This design was run with modified .lib files in place of the original ASAP7 PDK's. Gate delays, capacitances and power were changed (see the excerpt below), so these are not the results of the original ASAP7. The PDK's .lef, .gds and wire RC files are unchanged.

**src/rtl/ucode_sequencer.sv**
```systemverilog
// Microcode ROM sequencer for decode stage 1.
// Steps a captured sequence id through its micro-ops, plus halt and interrupt entry.
module ucode_sequencer #(
  parameter int          IADDRW  = 32,
  parameter logic [31:0] SEQ_LEN = 32'h05214232
) (
  input  logic              clk,
  input  logic              reset,
  input  logic              flush,
  input  logic              seq_valid,
  output logic              seq_ready,
  input  logic [2:0]        seq_id,
  input  logic [IADDRW-1:0] seq_pc,
  output logic              uop_valid,
  input  logic              uop_ready,
  output logic [2:0]        uop_seq,
  output logic [3:0]        uop_step,
  output logic              uop_first,
  output logic              uop_last,
  output logic [IADDRW-1:0] uop_pc,
  output logic              busy,
  output logic              halt,
  output logic              handle_int_done
);

  typedef enum logic [1:0] {
    IDLE,
    RUN,
    HALT
  } state_t;

  state_t            state_q, state_d;
  logic [2:0]        seq_q, seq_d;
  logic [3:0]        step_q, step_d;
  logic [IADDRW-1:0] pc_q, pc_d;
  logic [3:0]        len_raw;
  logic [3:0]        last_step;
  logic              fire;

  // A zero-length entry still issues one micro-op
  always_comb begin
    len_raw   = SEQ_LEN[{seq_q, 2'b00} +: 4];
    last_step = (len_raw == 4'd0) ? 4'd0 : len_raw - 4'd1;
  end

  assign uop_valid = (state_q == RUN);
  assign uop_seq   = seq_q;
  assign uop_step  = step_q;
  assign uop_pc    = pc_q;
  assign uop_first = (step_q == 4'd0);
  assign uop_last  = (step_q == last_step);
  assign busy      = (state_q != IDLE);
  assign halt      = (state_q == HALT);
  assign fire      = uop_valid & uop_ready;

  assign seq_ready       = fire & uop_last & ~flush & ~reset;
  assign handle_int_done = seq_ready & (seq_q == 3'd6);

  always_comb begin
    state_d = state_q;
    seq_d   = seq_q;
    step_d  = step_q;
    pc_d    = pc_q;
    if (flush) begin
      state_d = IDLE;
      step_d  = 4'd0;
    end else begin
      unique case (state_q)
        IDLE: begin
          if (seq_valid) begin
            if (seq_id == 3'd7) begin
              state_d = HALT;
            end else begin
              state_d = RUN;
              seq_d   = seq_id;
              pc_d    = seq_pc;
              step_d  = 4'd0;
            end
          end
        end
        RUN: begin
          if (fire) begin
            if (uop_last) begin
              state_d = IDLE;
              step_d  = 4'd0;
            end else begin
              step_d = step_q + 4'd1;
            end
          end
        end
        HALT: state_d = HALT;
        default: state_d = IDLE;
      endcase
    end
  end

  always_ff @(posedge clk) begin
    if (reset) begin
      state_q <= IDLE;
      seq_q   <= 3'd0;
      step_q  <= 4'd0;
      pc_q    <= '0;
    end else begin
      state_q <= state_d;
      seq_q   <= seq_d;
      step_q  <= step_d;
      pc_q    <= pc_d;
    end
  end

endmodule

```
**config.mk**
```make
export PLATFORM = asap7
export DESIGN_NAME = ucode_sequencer
export DESIGN_NICKNAME = d
export VERILOG_FILES = /design/src/rtl/ucode_sequencer.sv
export SDC_FILE = /design/constraint.sdc
export NUM_CORES = 1
export LEC_CHECK = 0
export ABC_AREA = 0
export BUFFER_PORTS_ARGS = -buffer_cell BUFx2_ASAP7_75t_R
export CAP_MARGIN = 5
export CORE_UTILIZATION = 45
export CORNER = TC
export CTS_CLUSTER_DIAMETER = 8
export CTS_CLUSTER_SIZE = 12
export DETAILED_ROUTE_END_ITERATION = 10
export PLACE_DENSITY_LB_ADDON = 0.2
export SLEW_MARGIN = 20
export SYNTH_ARGS = -nofsm -noshare
export SYNTH_HDL_FRONTEND = slang
export SYNTH_SLANG_ARGS = --single-unit
export TC_NLDM_LIB_FILES = /design/modified/asap7sc7p5t_AO_RVT_TT_nldm_211120.lib /design/modified/asap7sc7p5t_INVBUF_RVT_TT_nldm_220122.lib /design/modified/asap7sc7p5t_OA_RVT_TT_nldm_211120.lib /design/modified/asap7sc7p5t_SIMPLE_RVT_TT_nldm_211120.lib /design/modified/asap7sc7p5t_SEQ_RVT_TT_nldm_220123.lib
```
**constraint.sdc**
```tcl
# times in ps, capacitances in fF
create_clock -name clk -period 210 [get_ports clk]
set_input_delay 0 -clock clk [delete_from_list [all_inputs] [get_ports clk]]
set_output_delay 0 -clock clk [all_outputs]
set_load 5 [all_outputs]
```
**asap7_excerpts/config.mk**
```make
# Excerpt of asap7/config.mk
# The design's config.mk overrides what is set with ?=.
export DONT_USE_CELLS          = *x1p*_ASAP7* *xp*_ASAP7*
export DONT_USE_CELLS          += SDF* ICG*
export MIN_ROUTING_LAYER       ?= M2
export MIN_CLK_ROUTING_LAYER   ?= M4
export MAX_ROUTING_LAYER       ?= M7
```
**asap7_excerpts/tech.lef**
```lef
# Excerpt of asap7/lef/asap7_tech_1x_201209.lef
LAYER M2
  TYPE ROUTING ;
  DIRECTION HORIZONTAL ;
  WIDTH 0.018 ;
  PITCH 0.045 0.036 ;
END M2
LAYER M3
  TYPE ROUTING ;
  DIRECTION VERTICAL ;
  PITCH 0.036 ;
  WIDTH 0.018 ;
END M3
LAYER M4
  TYPE ROUTING ;
  DIRECTION HORIZONTAL ;
  PITCH 0.048 ;
  WIDTH 0.024 ;
END M4
LAYER M5
  TYPE ROUTING ;
  DIRECTION VERTICAL ;
  PITCH 0.048 ;
  WIDTH 0.024 ;
END M5
LAYER M6
  TYPE ROUTING ;
  DIRECTION HORIZONTAL ;
  PITCH 0.064 ;
  WIDTH 0.032 ;
END M6
LAYER M7
  TYPE ROUTING ;
  DIRECTION VERTICAL ;
  PITCH 0.064 ;
  WIDTH 0.032 ;
  TYPE ROUTING ;
  DIRECTION VERTICAL ;
END M7
# Excerpt of asap7/lef/asap7sc7p5t_28_R_1x_220121a.lef
SITE asap7sc7p5t
  CLASS CORE ;
  SIZE 0.054 BY 0.270 ;
END asap7sc7p5t
```
**asap7_excerpts/setRC.tcl**
```tcl
# Excerpt of asap7/setRC.tcl
# Resistance in kohm and capacitance in fF, per um of wire. Final timing uses extracted values instead.
set_layer_rc -layer M2 -resistance 4.62311E-02 -capacitance 1.84542E-01
set_layer_rc -layer M3 -resistance 3.63251E-02 -capacitance 1.53955E-01
set_layer_rc -layer M4 -resistance 2.03083E-02 -capacitance 1.89434E-01
set_layer_rc -layer M5 -resistance 1.93005E-02 -capacitance 1.71593E-01
set_layer_rc -layer M6 -resistance 1.18619E-02 -capacitance 1.76146E-01
set_layer_rc -layer M7 -resistance 1.25311E-02 -capacitance 1.47030E-01
set_wire_rc -signal -resistance 3.23151E-02 -capacitance 1.73323E-01
set_wire_rc -clock -resistance 5.13971E-02 -capacitance 1.44549E-01
```
**asap7_excerpts/modified/cells.lib**
```liberty
/* modified .lib (not the original values) */
/* Excerpt of the modified library that the flow read. It holds, for a selection of cell families,
   the type with the most instances after synthesis of the first run. It also covers part of the
   worst setup path after layout of the first run. Delay tables are given for some arcs of that
   path, cut to the rows and columns near its slews and loads. Of an arc's conditions, only those
   that set its delay on the path are kept. The other tables are samples, cut to their first index
   points. Units and nominal conditions, the same in each file, are given once. Everything else is
   left out. */
/* /design/modified/asap7sc7p5t_AO_RVT_TT_nldm_211120.lib (modified) */
library (asap7sc7p5t_AO_RVT_TT_nldm_211120) {
  delay_model : table_lookup;
  capacitive_load_unit (1,ff);
  leakage_power_unit : "1pW";
  time_unit : "1ps";
  voltage_unit : "1V";
  input_threshold_pct_fall : 50;
  input_threshold_pct_rise : 50;
  nom_voltage : 0.7;
  output_threshold_pct_fall : 50;
  output_threshold_pct_rise : 50;
  slew_lower_threshold_pct_fall : 10;
  slew_lower_threshold_pct_rise : 10;
  slew_upper_threshold_pct_fall : 90;
  slew_upper_threshold_pct_rise : 90;
  lu_table_template (delay_template_7x7_x1) {
    variable_1 : input_net_transition;
    variable_2 : total_output_net_capacitance;
  }
  cell (AO21x1_ASAP7_75t_R) {
    area : 0.08748;
    leakage_power () {
      value : 172.293;
    }
    pin (Y) {
      direction : output;
      function : "(A1 * A2) + (B)";
      max_capacitance : 46.08;
      timing () {
        related_pin : "A1";
        timing_sense : positive_unate;
        timing_type : combinational;
        cell_rise (delay_template_7x7_x1) {
          index_1 ("5, 10");
          index_2 ("0.72, 1.44");
          values ( \
            "9.92881, 11.8776", \
            "10.5886, 12.5364" \
          );
        }
      }
    }
    pin (A1) {
      direction : input;
      capacitance : 0.539344;
    }
    pin (A2) {
      direction : input;
      capacitance : 0.552919;
    }
    pin (B) {
      direction : input;
      capacitance : 0.553615;
    }
  }
}
/* /design/modified/asap7sc7p5t_INVBUF_RVT_TT_nldm_220122.lib (modified) */
library (asap7sc7p5t_INVBUF_RVT_TT_nldm_211120) {
  lu_table_template (delay_template_7x7_x1) {
    variable_1 : input_net_transition;
    variable_2 : total_output_net_capacitance;
  }
  cell (BUFx2_ASAP7_75t_R) {
    area : 0.0729;
    leakage_power () {
      value : 190.996;
    }
    pin (Y) {
      direction : output;
      function : "A";
      max_capacitance : 92.16;
    }
    pin (A) {
      direction : input;
      capacitance : 0.566336;
    }
  }
  cell (BUFx6f_ASAP7_75t_R) {
    area : 0.1458;
    pin (Y) {
      direction : output;
      function : "A";
      max_capacitance : 184.32;
      timing () {
        related_pin : "A";
        timing_sense : positive_unate;
        timing_type : combinational;
        cell_rise (delay_template_7x7_x1) {
          index_1 ("5, 10, 20");
          index_2 ("2.88, 5.76");
          values ( \
            "8.0789, 9.41072", \
            "9.03094, 10.36", \
            "10.849, 12.1727" \
          );
        }
      }
    }
    pin (A) {
      direction : input;
      capacitance : 1.27504;
    }
  }
  cell (INVx1_ASAP7_75t_R) {
    area : 0.04374;
    leakage_power () {
      value : 40.4155;
    }
    pin (Y) {
      direction : output;
      function : "!A";
      max_capacitance : 46.08;
      timing () {
        related_pin : "A";
        timing_sense : negative_unate;
        timing_type : combinational;
        cell_rise (delay_template_7x7_x1) {
          index_1 ("5, 10");
          index_2 ("0.72, 1.44");
          values ( \
            "3.66079, 5.21586", \
            "4.61066, 6.15643" \
          );
        }
      }
    }
    pin (A) {
      direction : input;
      capacitance : 0.737714;
    }
  }
}
/* /design/modified/asap7sc7p5t_OA_RVT_TT_nldm_211120.lib (modified) */
library (asap7sc7p5t_OA_RVT_TT_nldm_211120) {
  lu_table_template (delay_template_7x7_x1) {
    variable_1 : input_net_transition;
    variable_2 : total_output_net_capacitance;
  }
  power_lut_template (power_template_7x7_x1) {
    variable_1 : input_transition_time;
    variable_2 : total_output_net_capacitance;
  }
  cell (OA211x2_ASAP7_75t_R) {
    area : 0.11664;
    leakage_power () {
      value : 263.02;
    }
    pin (Y) {
      direction : output;
      function : "(A1 * B * C) + (A2 * B * C)";
      max_capacitance : 92.16;
      internal_power () {
        related_pin : "C";
        when : "(!A1 * A2 * B)";
        rise_power (power_template_7x7_x1) {
          index_1 ("5, 10");
          index_2 ("1.44, 2.88");
          values ( \
            "0.211643, 0.218595", \
            "0.209426, 0.216535" \
          );
        }
      }
    }
    pin (A1) {
      direction : input;
      capacitance : 0.571068;
    }
    pin (A2) {
      direction : input;
      capacitance : 0.604782;
    }
    pin (B) {
      direction : input;
      capacitance : 0.46076;
    }
    pin (C) {
      direction : input;
      capacitance : 0.473211;
    }
  }
  cell (OA21x2_ASAP7_75t_R) {
    area : 0.10206;
    pin (Y) {
      direction : output;
      function : "(A1 * B) + (A2 * B)";
      max_capacitance : 92.16;
      timing () {
        related_pin : "B";
        timing_sense : positive_unate;
        timing_type : combinational;
        when : "(A1 * !A2)";
        cell_rise (delay_template_7x7_x1) {
          index_1 ("5, 10, 20");
          index_2 ("1.44, 2.88");
          values ( \
            "15.9087, 18.5935", \
            "16.7488, 19.4323", \
            "18.4197, 21.0988" \
          );
        }
      }
    }
    pin (A1) {
      direction : input;
      capacitance : 0.64898;
    }
    pin (A2) {
      direction : input;
      capacitance : 0.684322;
    }
    pin (B) {
      direction : input;
      capacitance : 0.670005;
    }
  }
}
/* /design/modified/asap7sc7p5t_SIMPLE_RVT_TT_nldm_211120.lib (modified) */
library (asap7sc7p5t_SIMPLE_RVT_TT_nldm_211120) {
  lu_table_template (delay_template_7x7_x1) {
    variable_1 : input_net_transition;
    variable_2 : total_output_net_capacitance;
  }
  power_lut_template (power_template_7x7_x1) {
    variable_1 : input_transition_time;
    variable_2 : total_output_net_capacitance;
  }
  cell (AND3x1_ASAP7_75t_R) {
    area : 0.08748;
    leakage_power () {
      value : 80.608;
    }
    pin (Y) {
      direction : output;
      function : "(A * B * C)";
      max_capacitance : 46.08;
    }
    pin (A) {
      direction : input;
      capacitance : 0.595653;
    }
    pin (B) {
      direction : input;
      capacitance : 0.558545;
    }
    pin (C) {
      direction : input;
      capacitance : 0.557813;
    }
  }
  cell (AND4x2_ASAP7_75t_R) {
    area : 0.11664;
    pin (Y) {
      direction : output;
      function : "(A * B * C * D)";
      max_capacitance : 92.16;
      timing () {
        related_pin : "A";
        timing_sense : positive_unate;
        timing_type : combinational;
        cell_rise (delay_template_7x7_x1) {
          index_1 ("10, 20, 40");
          index_2 ("1.44, 2.88");
          values ( \
            "18.5822, 21.1996", \
            "19.9878, 22.5985", \
            "23.2242, 25.8114" \
          );
        }
      }
    }
    pin (A) {
      direction : input;
      capacitance : 0.600043;
    }
    pin (B) {
      direction : input;
      capacitance : 0.556667;
    }
    pin (C) {
      direction : input;
      capacitance : 0.55417;
    }
    pin (D) {
      direction : input;
      capacitance : 0.571474;
    }
  }
  cell (NAND2x1_ASAP7_75t_R) {
    area : 0.08748;
    leakage_power () {
      value : 153.276;
    }
    pin (Y) {
      direction : output;
      function : "(!A) + (!B)";
      max_capacitance : 46.08;
      timing () {
        related_pin : "A";
        timing_sense : negative_unate;
        timing_type : combinational;
        cell_rise (delay_template_7x7_x1) {
          index_1 ("5, 10, 20");
          index_2 ("0.72, 1.44, 2.88");
          values ( \
            "8.50922, 10.9399, 15.6807", \
            "9.91585, 12.4263, 17.1513", \
            "12.9156, 15.3787, 20.1622" \
          );
        }
      }
      internal_power () {
        related_pin : "B";
        rise_power (power_template_7x7_x1) {
          index_1 ("5, 10, 20");
          index_2 ("0.72, 1.44, 2.88");
          values ( \
            "0.234613, 0.243946, 0.251505", \
            "0.225383, 0.232695, 0.241153", \
            "0.216252, 0.221816, 0.230244" \
          );
        }
      }
    }
    pin (A) {
      direction : input;
      capacitance : 1.24763;
    }
    pin (B) {
      direction : input;
      capacitance : 1.24782;
    }
  }
  cell (NOR2x1_ASAP7_75t_R) {
    area : 0.08748;
    leakage_power () {
      value : 105.861;
    }
    pin (Y) {
      direction : output;
      function : "(!A * !B)";
      max_capacitance : 46.08;
      timing () {
        related_pin : "A";
        timing_sense : negative_unate;
        timing_type : combinational;
        cell_rise (delay_template_7x7_x1) {
          index_1 ("5, 10");
          index_2 ("0.72, 1.44");
          values ( \
            "5.03291, 6.55435", \
            "5.84828, 7.38173" \
          );
        }
      }
    }
    pin (A) {
      direction : input;
      capacitance : 1.29175;
    }
    pin (B) {
      direction : input;
      capacitance : 1.31216;
    }
  }
  cell (OR2x2_ASAP7_75t_R) {
    area : 0.08748;
    pin (Y) {
      direction : output;
      function : "(A) + (B)";
      max_capacitance : 92.16;
      timing () {
        related_pin : "A";
        timing_sense : positive_unate;
        timing_type : combinational;
        cell_rise (delay_template_7x7_x1) {
          index_1 ("20, 40");
          index_2 ("1.44, 2.88");
          values ( \
            "15.2792, 17.4424", \
            "19.0979, 21.2854" \
          );
        }
      }
    }
    pin (A) {
      direction : input;
      capacitance : 0.577657;
    }
    pin (B) {
      direction : input;
      capacitance : 0.593671;
    }
  }
  cell (OR3x1_ASAP7_75t_R) {
    area : 0.08748;
    leakage_power () {
      value : 142.253;
    }
    pin (Y) {
      direction : output;
      function : "(A) + (B) + (C)";
      max_capacitance : 46.08;
    }
    pin (A) {
      direction : input;
      capacitance : 0.67432;
    }
    pin (B) {
      direction : input;
      capacitance : 0.630491;
    }
    pin (C) {
      direction : input;
      capacitance : 0.630817;
    }
  }
  cell (XNOR2x1_ASAP7_75t_R) {
    area : 0.17496;
    leakage_power () {
      value : 311.346;
    }
    pin (Y) {
      direction : output;
      function : "(A * B) + (!A * !B)";
      max_capacitance : 46.08;
      timing () {
        related_pin : "B";
        timing_sense : positive_unate;
        timing_type : combinational;
        when : "A";
        cell_rise (delay_template_7x7_x1) {
          index_1 ("5, 10, 20");
          index_2 ("0.72, 1.44, 2.88");
          values ( \
            "18.5912, 20.5877, 23.9641", \
            "19.6906, 21.6854, 25.0944", \
            "21.9156, 23.8632, 27.2823" \
          );
        }
      }
    }
    pin (A) {
      direction : input;
      capacitance : 1.82347;
    }
    pin (B) {
      direction : input;
      capacitance : 1.81962;
    }
  }
}
/* /design/modified/asap7sc7p5t_SEQ_RVT_TT_nldm_220123.lib (modified) */
library (asap7sc7p5t_SEQ_RVT_TT_nldm_220123) {
  lu_table_template (delay_template_7x7) {
    variable_1 : input_net_transition;
    variable_2 : total_output_net_capacitance;
  }
  power_lut_template (passive_power_template_7x1) {
    variable_1 : input_transition_time;
  }
  cell (DFFHQNx1_ASAP7_75t_R) {
    area : 0.2916;
    leakage_power () {
      value : 367.579;
    }
    pin (QN) {
      direction : output;
      function : "IQN";
      max_capacitance : 46.08;
      timing () {
        related_pin : "CLK";
        timing_sense : non_unate;
        timing_type : rising_edge;
        cell_rise (delay_template_7x7) {
          index_1 ("20, 40");
          index_2 ("0.72, 1.44, 2.88, 5.76");
          values ( \
            "42.0144, 45.967, 52.3961, 63.1747", \
            "46.389, 50.3434, 56.7772, 67.5523" \
          );
        }
      }
    }
    pin (CLK) {
      direction : input;
      capacitance : 0.621904;
      internal_power () {
        when : "(!D * !QN)";
        fall_power (passive_power_template_7x1) {
          index_1 ("5, 10");
          values ( \
            "0.688604, 0.684486" \
          );
        }
      }
    }
    pin (D) {
      direction : input;
      capacitance : 0.732057;
    }
    ff (IQN,IQNN) {
      clocked_on : "CLK";
      next_state : "!D";
    }
  }
}
```
(results with the modified .lib)
# Word level (Yosys, flattened, before mapping)

Cells that the tools add are included.

Flip-flop bits (word level): 41
Bits in latches: 0
RAM bits: 0
Bits in read-only memories: 0
Input bits: 40
Output and inout port bits: 46
Logic and storage cells: 44
Memories kept: 0

Add/sub/neg operators: 2
Multiply operators: 0
Divide/modulo/power cells: 0
$lt $le $gt $ge: 0
Equality and inequality tests: 9
Shift operators: 1
Mux-type cells: 11
Bitwise logic cells: 8
Reductions and logical operators: 9

Operator list:

| kind                                                                          | count |
|---|---|
| 32-bit by 6-bit variable part select with 4-bit output (first input constant) | 1 |
| 4-bit two-way mux                                                             | 5 |
| 4-bit zero test                                                               | 2 |
| 2-bit two-way mux                                                             | 4 |
| 4-bit one-hot mux with 2 select lines                                         | 1 |
| 4-bit AND reduction                                                           | 2 |
| 3-bit == test (second input constant)                                         | 2 |
| 2-bit one-hot mux with 3 select lines                                         | 1 |
| 1-bit bitwise AND                                                             | 5 |
| 4-bit by 1-bit adder with 4-bit output (second input constant)                | 1 |
| 4-bit == test                                                                 | 1 |
| 2-bit by 1-bit != test with 1-bit output (second input constant)              | 2 |
| 2-bit != test (second input constant)                                         | 2 |
| 2-bit nonzero test                                                            | 2 |
| 4-bit by 1-bit subtractor with 4-bit output (second input constant)           | 1 |
| 1-bit inverter                                                                | 3 |
| 3-bit AND reduction                                                           | 1 |
| 2-bit by 1-bit == test with 1-bit output (second input constant)              | 1 |
| 2-bit == test (second input constant)                                         | 1 |
| 2-bit zero test                                                               | 1 |
| 2-bit OR reduction                                                            | 1 |

# Logic depth before layout (Yosys ltp)

Gate-level depths: netlist of the first run.

Depth after elaboration: 8
Gate-level depth with buffers: 9
Mapped depth without buffers: 6

# Worst setup path after synthesis of the first run

Ideal clock, no wire load.

Path type: reg2reg
From: register state_q[1]
To: register pc_q[0], in the netlist uop_pc[0]
Library setup time: 13.7 ps
Arrival time: 177.5 ps
Data required time: 196.3 ps
Slack: 18.8 ps
Stages on the path, launching flop included: 8
Buffers on the path: 3
Period minus slack after synthesis: 191.2 ps
Cells stage by stage: DFFHQNx1 NAND2x2 OR4x1 BUFx6f BUFx4f BUFx3 NAND2x1 OA211x2

Cells in the longest elaborated chain, start to end: 2

RTL lines:

| item                          | RTL line | source |
|---|---|---|
| from (decl)                   | 32       | `state_t state_q, state_d;` |
| from (signal assigned)        | 104      | `state_q <= state_d;` |
| 2-bit zero test               | 68       | `unique case (state_q)` |
| 4-bit AND reduction (no line) | -        |  |
| to (signal assigned)          | 107      | `pc_q <= pc_d;` |
| to (decl)                     | 35       | `logic [IADDRW-1:0] pc_q, pc_d;` |

No other way between the ends.
A chain may end at the register's enable or synchronous reset.

# Use of the excerpt's cells after synthesis of the first run

Instances and area:

| cell                          | count | total area (um2) |
|---|---|---|
| INVx1                         | 50    | 2.187 |
| DFFHQNx1                      | 44    | 12.830 |
| NAND2x1                       | 39    | 3.412 |
| OA211x2                       | 38    | 4.432 |
| BUFx2                         | 7     | 0.510 |
| AND3x1                        | 6     | 0.525 |
| OA21x2                        | 5     | 0.510 |
| BUFx6f                        | 4     | 0.583 |
| AO21x1                        | 4     | 0.350 |
| NOR2x1                        | 4     | 0.350 |
| OR3x1                         | 4     | 0.350 |
| XNOR2x1                       | 3     | 0.525 |
| OR2x2                         | 3     | 0.262 |
| AND4x2                        | 2     | 0.233 |
| types not in the excerpt (12) | 20    | 2.172 |
| all cells                     | 233   | 29.233 |

# Slew, load and delay along the final worst setup path of the first run

With extracted wires. A load is pins plus wire; the timer also models wire resistance, so a delay can differ from the table's value at that load.

Path type: reg2out
Clock arrival at the launching flip-flop: 30.7 ps

Arc by arc:

| cell     | arc       | edges        | wire delay to the input (ps) | input slew (ps) | fanout | output load (fF) | cell delay (ps) |
|---|---|---|---|---|---|---|---|
| DFFHQNx1 | CLK to QN | rise to rise | 0.0                          | 26.3            | 3      | 2.74             | 53.1 |
| OR2x2    | A to Y    | rise to rise | 0.1                          | 29.4            | 1      | 0.91             | 16.3 |
| OA21x2   | B to Y    | rise to rise | 0.1                          | 5.9             | 1      | 1.97             | 17.0 |
| XNOR2x1  | B to Y    | rise to rise | 0.1                          | 10.9            | 1      | 0.57             | 19.5 |
| OA211x2  | B to Y    | rise to rise | 0.1                          | 19.8            | 2      | 1.82             | 22.9 |
| AND4x2   | A to Y    | rise to rise | 0.4                          | 11.9            | 2      | 1.94             | 19.7 |
| AND4x2   | A to Y    | rise to rise | 0.3                          | 10.6            | 1      | 1.50             | 18.7 |
| BUFx6f   | A to Y    | rise to rise | 0.1                          | 9.3             | 1      | 5.15             | 9.8 |

Arrival time: 209.2 ps
Data required time: 210.0 ps
Slack: 0.8 ps

(results with the modified .lib)
==> run_results.csv, run 1 <==
group,metric,value,unit
grt,grt_max_degree,42,
logic_synthesis,synth_nets,273,
sta,fmax,4.78,GHz
sta,finalCritPeriodShare,99.6,%
worst_setup_path,cp-start-kind,"flop",
clock_tree,root_buffer,"BUFx2",
floorplanning,die_w,10.1,microns
sta,setup_viol_count_final,0,
clock_tree,numCtsBuffers,5,
worst_setup_path,required,210,ps
logic_synthesis,synth_top_area_cell,"DFFHQNx1",
hold_path,hold_class,"in2reg",
worst_setup_path,cp.arrival,209,ps
logic_synthesis,synth.top_cells.by_count,"INVx1 (50), DFFHQNx1 (44), NAND2x1 (39)",
final_layout,fillCellCount,355,
logic_synthesis,avgSynthCellArea,0.125,sq um
grt,globalRouteOverflowTotal,0,
placed_design,globalplace.congestion,0.542,
floorplanning,io_pins,86,
final_layout,fin_nets,466,
grt,first_global_vias,2643,
logic_synthesis,synth_top_area_share,43.9,%
final_layout,num_antenna_cells,0,
placed_design,port_buffers,85,
sta,drv_slew,0,
clock_tree,path_clk_slew,29,ps
logic_synthesis,ys.flop_type,"DFFHQNx1",
final_layout,area_growth,54.0,%
power,power_density,14500,mW/mm^2
drt,final_antenna_net_count,0,
drt,m2_length,250,microns
hold_path,whs_path_depth,4,
worst_setup_path,worstRegToRegCells,9,
grt,m3_usage,17.1,%
worst_setup_path,path_cells,"OR2x2 > OA21x2 > XNOR2x1 > OA211x2 > AND4x2 > AND4x2 > BUFx6f",
grt,grt_usage,8.30,%
worst_setup_path,cp.depth,7,
sta,fin_setup_tns,0,ps
placed_design,dp_hpwl,422,microns
logic_synthesis,yosysMostFrequentCell,"INVx1",
logic_synthesis,synth_seq_area_share,43.9,%
floorplanning,core_area,62.6,sq um
sta,max_slew_margin,78.5,%
floorplanning,die_h,10.1,microns
power,leakagePower,60.4,nW
logic_synthesis,ys_warn_count,1,
grt,globalRoutem4Util,4.10,%
grt,grt_util_m2,16.1,%
logic_synthesis,netlist_instances,233,
logic_synthesis,synthArstFlopShare,0,%
worst_setup_path,crit_path_max_incr_delay,53,ps
sta,rsz0062_at_grt,"yes",
floorplanning,std_cell_rows,29,
clock_tree,insertion_delay,32,ps
sta,tightest_slew,68.7,ps
drt,route.m3.wl,341,microns
grt,busiest_layer,"M3",
drt,drtIter0Drc,25,
worst_setup_path,cp_max_fo,3,
grt,grt_pass1_wl,1.09,mm
logic_synthesis,synthTopCellsByArea,"DFFHQNx1 (44%), OA211x2 (15%), NAND2x1 (12%), INVx1 (7.5%), BUFx6f (2.0%)",
drt,drc,0,
worst_setup_path,critical_path_class,"reg2out",
clock_tree,htreeDepth,2,
clock_tree,clock_path_buffers,2,
logic_synthesis,ys_types,26,
final_layout,drive_gt1_share,62.5,%
drt,routed_wl,699,microns
power,peakVddDrop,4550,uV
floorplanning,die_area,101,sq um
worst_setup_path,r2r_slack,0.8,ps
outcome,outcome,"finished, final reports clean",
worst_setup_path,cpLargestDelayFamily,"simple AND/OR/NAND/NOR gates",
worst_setup_path,cpMaxStageDelayCell,"DFFHQNx1",
logic_synthesis,synth_seq_cells,44,
drt,wl_m4,67,microns
worst_setup_path,worst-path-buf-inv,1,
worst_setup_path,cp-end-kind,"output port",
drt,dr.pass1.iters,2,
clock_tree,tritoncts,"built",
logic_synthesis,netlist_area,29.2,sq um
drt,vias,2737,
final_layout,fin_util,71.9,%
drt,viasPerCell,5.64,
sta,finClkSkew,4.28,ps
sta,fin_crit,209,ps
sta,hold_viol,0,
job,cap_viol_max_count,0,
worst_setup_path,crit_top_cell,"AND4x2",
drt,wire_per_inst,1.44,microns
clock_tree,cts_sinks,44,
floorplanning,initial_utilization,46.7,%
==> cell usage in the layout, fill, tap and decap left out <==
cell type	netlist	layout
XNOR2x1	3	3
AND3x1	6	6
BUFx2	7	194
INVx1	50	50
OR3x1	4	4
AND2x4	1	1
INVx3	1	3
NAND2x2	1	1
BUFx6f	4	2
OAI21x1	1	1
DFFHQNx1	44	44
OA211x2	38	38
AND4x2	2	2
AOI21x1	2	2
XOR2x2	1	1
AO21x1	4	4
OR4x1	2	1
OR4x2	0	1
OR2x2	3	3
INVx5	0	1
NOR2x1	4	4
NAND2x1	39	39
BUFx3	4	11
AOI211x1	1	1
AND2x2	4	4
AND4x1	1	1
OA21x2	5	5
==> layer usage <==
metal  share of wire [%]  up-vias
M2                    36     1396
M1                     -     1122
M6                     0        0
M3                    49      161
M7                     0        -
M5                   5.7        0
M4                   9.6       58
==> metrics by stage <==
stage / total power [W] / std cells / setup slack [ps] / hold slack, ps / cell area, sq um
finish: 0.000651 / 485 / 0.776 / 0.557 / 45.0
CTS: 0.000641 / 465 / 0.163 / 0.0278 / 43.5
floorplan: 0.000457 / 233 / 18.8 / 9.64 / 29.2
global route: 0.000665 / 485 / -5.15 / 0.305 / 45.0
global placement: 0.000487 / 366 / 17.9 / 22.2 / 36.1
detailed placement: 0.000487 / 366 / 16.5 / 22.3 / 36.1
==> tightest hold or removal path, stage by stage <==
cell and delay, ps:
BUFx2 8, BUFx2 9, BUFx2 9, OA211x2 21
==> final timing paths <==
kind	start	end
max	len_raw[0]	handle_int_done
min reg2reg	uop_step[3]	uop_step[3]
max reg2reg	state_q[0]	len_raw[2]
min	seq_pc[30]	uop_pc[30]
==> repair_timing <==
item	in CTS	in global routing
pin swaps	3	3
hold endpoints to repair	42	17
hold buffers	88	17
gates resized for setup	3	1
setup endpoints to repair	1	5
setup buffers	3	3
==> kinds of logic after synthesis <==
family / count (synthesis) / share of synthesized area, %
and+or+nand+nor: 67 / 20.8
xor gates and xnor gates: 4 / 2.34
buffers and inverters: 67 / 13.1
DFF: 44 / 43.9
AOI/OAI and AO/OA: 51 / 19.9
==> cell type report <==
| type | instances | area (sq um) | share of cell area (%) |
|---|---|---|---|
| timing repair buffer | 202 | 15.0 | 33.4 |
| clock buffer | 5 | 0.365 | 0.810 |
| sequential | 44 | 12.8 | 28.5 |
| tap | 58 | 1.69 | 3.76 |
| inverter | 51 | 2.26 | 5.02 |
| multi-input combinational | 122 | 12.6 | 28.0 |
| clock inverter | 3 | 0.248 | 0.551 |
==> report_power, final <==
group	internal [W]	total [W]	leakage (nW)	switching, W
Clock	0.0000300	0.000137	0.700	0.000107
Combinational	0.0000893	0.000179	44.0	0.0000893
Sequential	0.000322	0.000336	15.7	0.0000144
==> registers in the layout, summed over array words and instances, names as in the netlist <==
signal,cells
uop_seq,3
state_q,2
uop_pc,32
len_raw,3
uop_step,4
No activity file was read; power rests on OpenSTA's default activity.
==> inputs of run 2 (changes only) <==
--- a/config.mk
+++ b/config.mk
@@ -8,7 +8,9 @@
 export ABC_AREA = 0
 export BUFFER_PORTS_ARGS = -buffer_cell BUFx2_ASAP7_75t_R
 export CAP_MARGIN = 5
-export CORE_UTILIZATION = 45
+export CELL_PAD_IN_SITES_DETAIL_PLACEMENT = 0
+export CELL_PAD_IN_SITES_GLOBAL_PLACEMENT = 1
+export CORE_UTILIZATION = 38
 export CORNER = TC
 export CTS_CLUSTER_DIAMETER = 8
 export CTS_CLUSTER_SIZE = 12
(results with the modified .lib)
==> run 2 against run 1 <==
  * Via count is 7.7% lower
  * Hold slack better by 1.8 ps
  * Setup slack better by 3.1 ps
  * Wire length decreased by 9.4%
  * Critical endpoint unchanged
  * Clock skew shrank 1.3 ps
  * Critical path depth is the same
  * Register-to-register slack improved by 9 ps
  * Global-route usage is 1.1 points lower
  * Fmax is 1.5% higher
  * Total power down 1.1%
  * Final cell count fell by 4.1%
  * Clock-buffer cell count increased by 3
==> run_results.csv, run 2 (synthesis results as in run 1) <==
group,metric,value,unit
worst_setup_path,cp-start-kind,"flop",
clock_tree,clock_path_buffers,2,
clock_tree,insertion_delay,31,ps
clock_tree,htreeDepth,2,
placed_design,placed_area,36.5,sq um
final_layout,seq_area,12.8,sq um
drt,final_antenna_net_count,0,
sta,finClkSkew,2.94,ps
sta,drv_slew,0,
final_layout,drive_gt1_share,59.9,%
floorplanning,die_w,10.8,microns
placed_design,globalplace.congestion,0.539,
final_layout,fillCellCount,450,
clock_tree,path_clk_slew,25,ps
grt,grt_usage,7.16,%
sta,hold_viol,0,
job,cap_viol_max_count,0,
final_layout,fin_nets,440,
power,leakagePower,57.9,nW
placed_design,port_buffers,85,
worst_setup_path,cp.arrival,206,ps
final_layout,mostFrequentLayoutCells,"BUFx2 (170), INVx1 (50), DFFHQNx1 (44), NAND2x1 (39), OA211x2 (38)",
final_layout,design_area,43.4,sq um
clock_tree,numCtsBuffers,5,
grt,first_global_vias,2558,
drt,drc,0,
sta,max_slew_margin,81.8,%
sta,fmax,4.85,GHz
clock_tree,root_buffer,"BUFx2",
worst_setup_path,cp-end-kind,"output port",
final_layout,num_antenna_cells,0,
floorplanning,core_area,75.1,sq um
power,peakVddDrop,3760,uV
sta,tightest_slew,58.4,ps
sta,fin_crit,206,ps
floorplanning,std_cell_rows,32,
sta,whs,2.37,ps
floorplanning,io_pins,86,
outcome,outcome,"finished, final reports clean",
final_layout,area_growth,48.4,%
sta,setup_viol_count_final,0,
drt,drtIter0Drc,73,
drt,vias,2525,
final_layout,fin_util,57.8,%
floorplanning,initial_utilization,38.9,%
sta,finalCritPeriodShare,98.2,%
final_layout,final_common_cell,"BUFx2",
worst_setup_path,critical_path_class,"reg2out",
grt,grt_pass1_wl,1.06,mm
worst_setup_path,required,210,ps
placed_design,dp_hpwl,444,microns
clock_tree,tritoncts,"built",
final_layout,largest_register_ffs,32,
drt,dr.pass1.iters,2,
clock_tree,cts_sinks,44,
drt,routed_wl,633,microns
sta,rsz0062_at_grt,"yes",
drt,wire_per_inst,1.36,microns
worst_setup_path,r2r_slack,10,ps
worst_setup_path,cp_max_fo,3,
sta,fin_setup_tns,0,ps
grt,globalRouteOverflowTotal,0,
final_layout,multi_input_area,12.6,sq um
floorplanning,die_area,116,sq um
power,power_density,14800,mW/mm^2
floorplanning,die_h,10.8,microns
drt,viasPerCell,5.43,
grt,grt_max_degree,35,
hold_path,hold_class,"in2reg",
-- run 2: cell types whose count changed in the layout (fill, tap and decap cells not counted) --
cell    change
BUFx3       -1
OR4x1       +1
OR4x2       -1
BUFx6f      +2
INVx5       -1
BUFx2      -24
INVx3       -2
-- run 2: report_power, final --
group / internal (W) / switching (W)
Combinational: 0.0000823 / 0.0000849
Sequential: 0.000322 / 0.0000140
Clock: 0.0000484 / 0.0000923
-- run 2: routing by layer --
metal | up-vias | GRT usage, % | wire length, microns
M1 | 1070 | - | -
M2 | 1281 | 13.7 | 227
M3 | 121 | 14.4 | 301
M4 | 53 | 3.73 | 57
M5 | 0 | 3.35 | 45
M6 | 0 | 0 | 0
M7 | - | 0 | 0
-- run 2: path summary, 6_finish.rpt --
kind | startpoint | to | cells past startpoint
worst min register to register | state_q[0] | state_q[1] | 3
worst max register to register | state_q[1] | uop_pc[22] | 5
worst min-delay path | seq_valid | state_q[0] | 4
worst max-delay path | len_raw[1] | handle_int_done | 7
-- run 2: worst max-delay path: stages (launching register included) --
cell	delay, ps
DFFHQNx1	53
OR2x2	15
OA21x2	17
XNOR2x1	19
OA211x2	23
AND4x2	19
AND4x2	18
BUFx6f	10
-- run 2: stage by stage --
stage,setup WS (ps),total power (W),instances
after global routing,-1.61,0.000662,465
after floorplan,18.8,0.000457,233
final,3.85,0.000644,465
after detailed placement,20.8,0.000488,373
after CTS,0.409,0.000649,465
after global placement,22.2,0.000488,373
-- run 2: timing repair --
action | in CTS | in global routing
hold buffers | 81 | 0
setup buffers | 3 | 0
pin swaps | 2 | 4
hold endpoints to repair | 42 | 0
endpoints found under the setup margin | 1 | 1
resized for setup | 3 | 0
-- run 2: cell type report --
type                            count  share of cell area, %
Tap cell                           64                   4.30
Sequential cell                    44                   29.6
Timing Repair Buffer              176                   30.3
Inverter                           51                   5.21
Multi-Input combinational cell    122                   29.0
Clock buffer                        8                   1.58
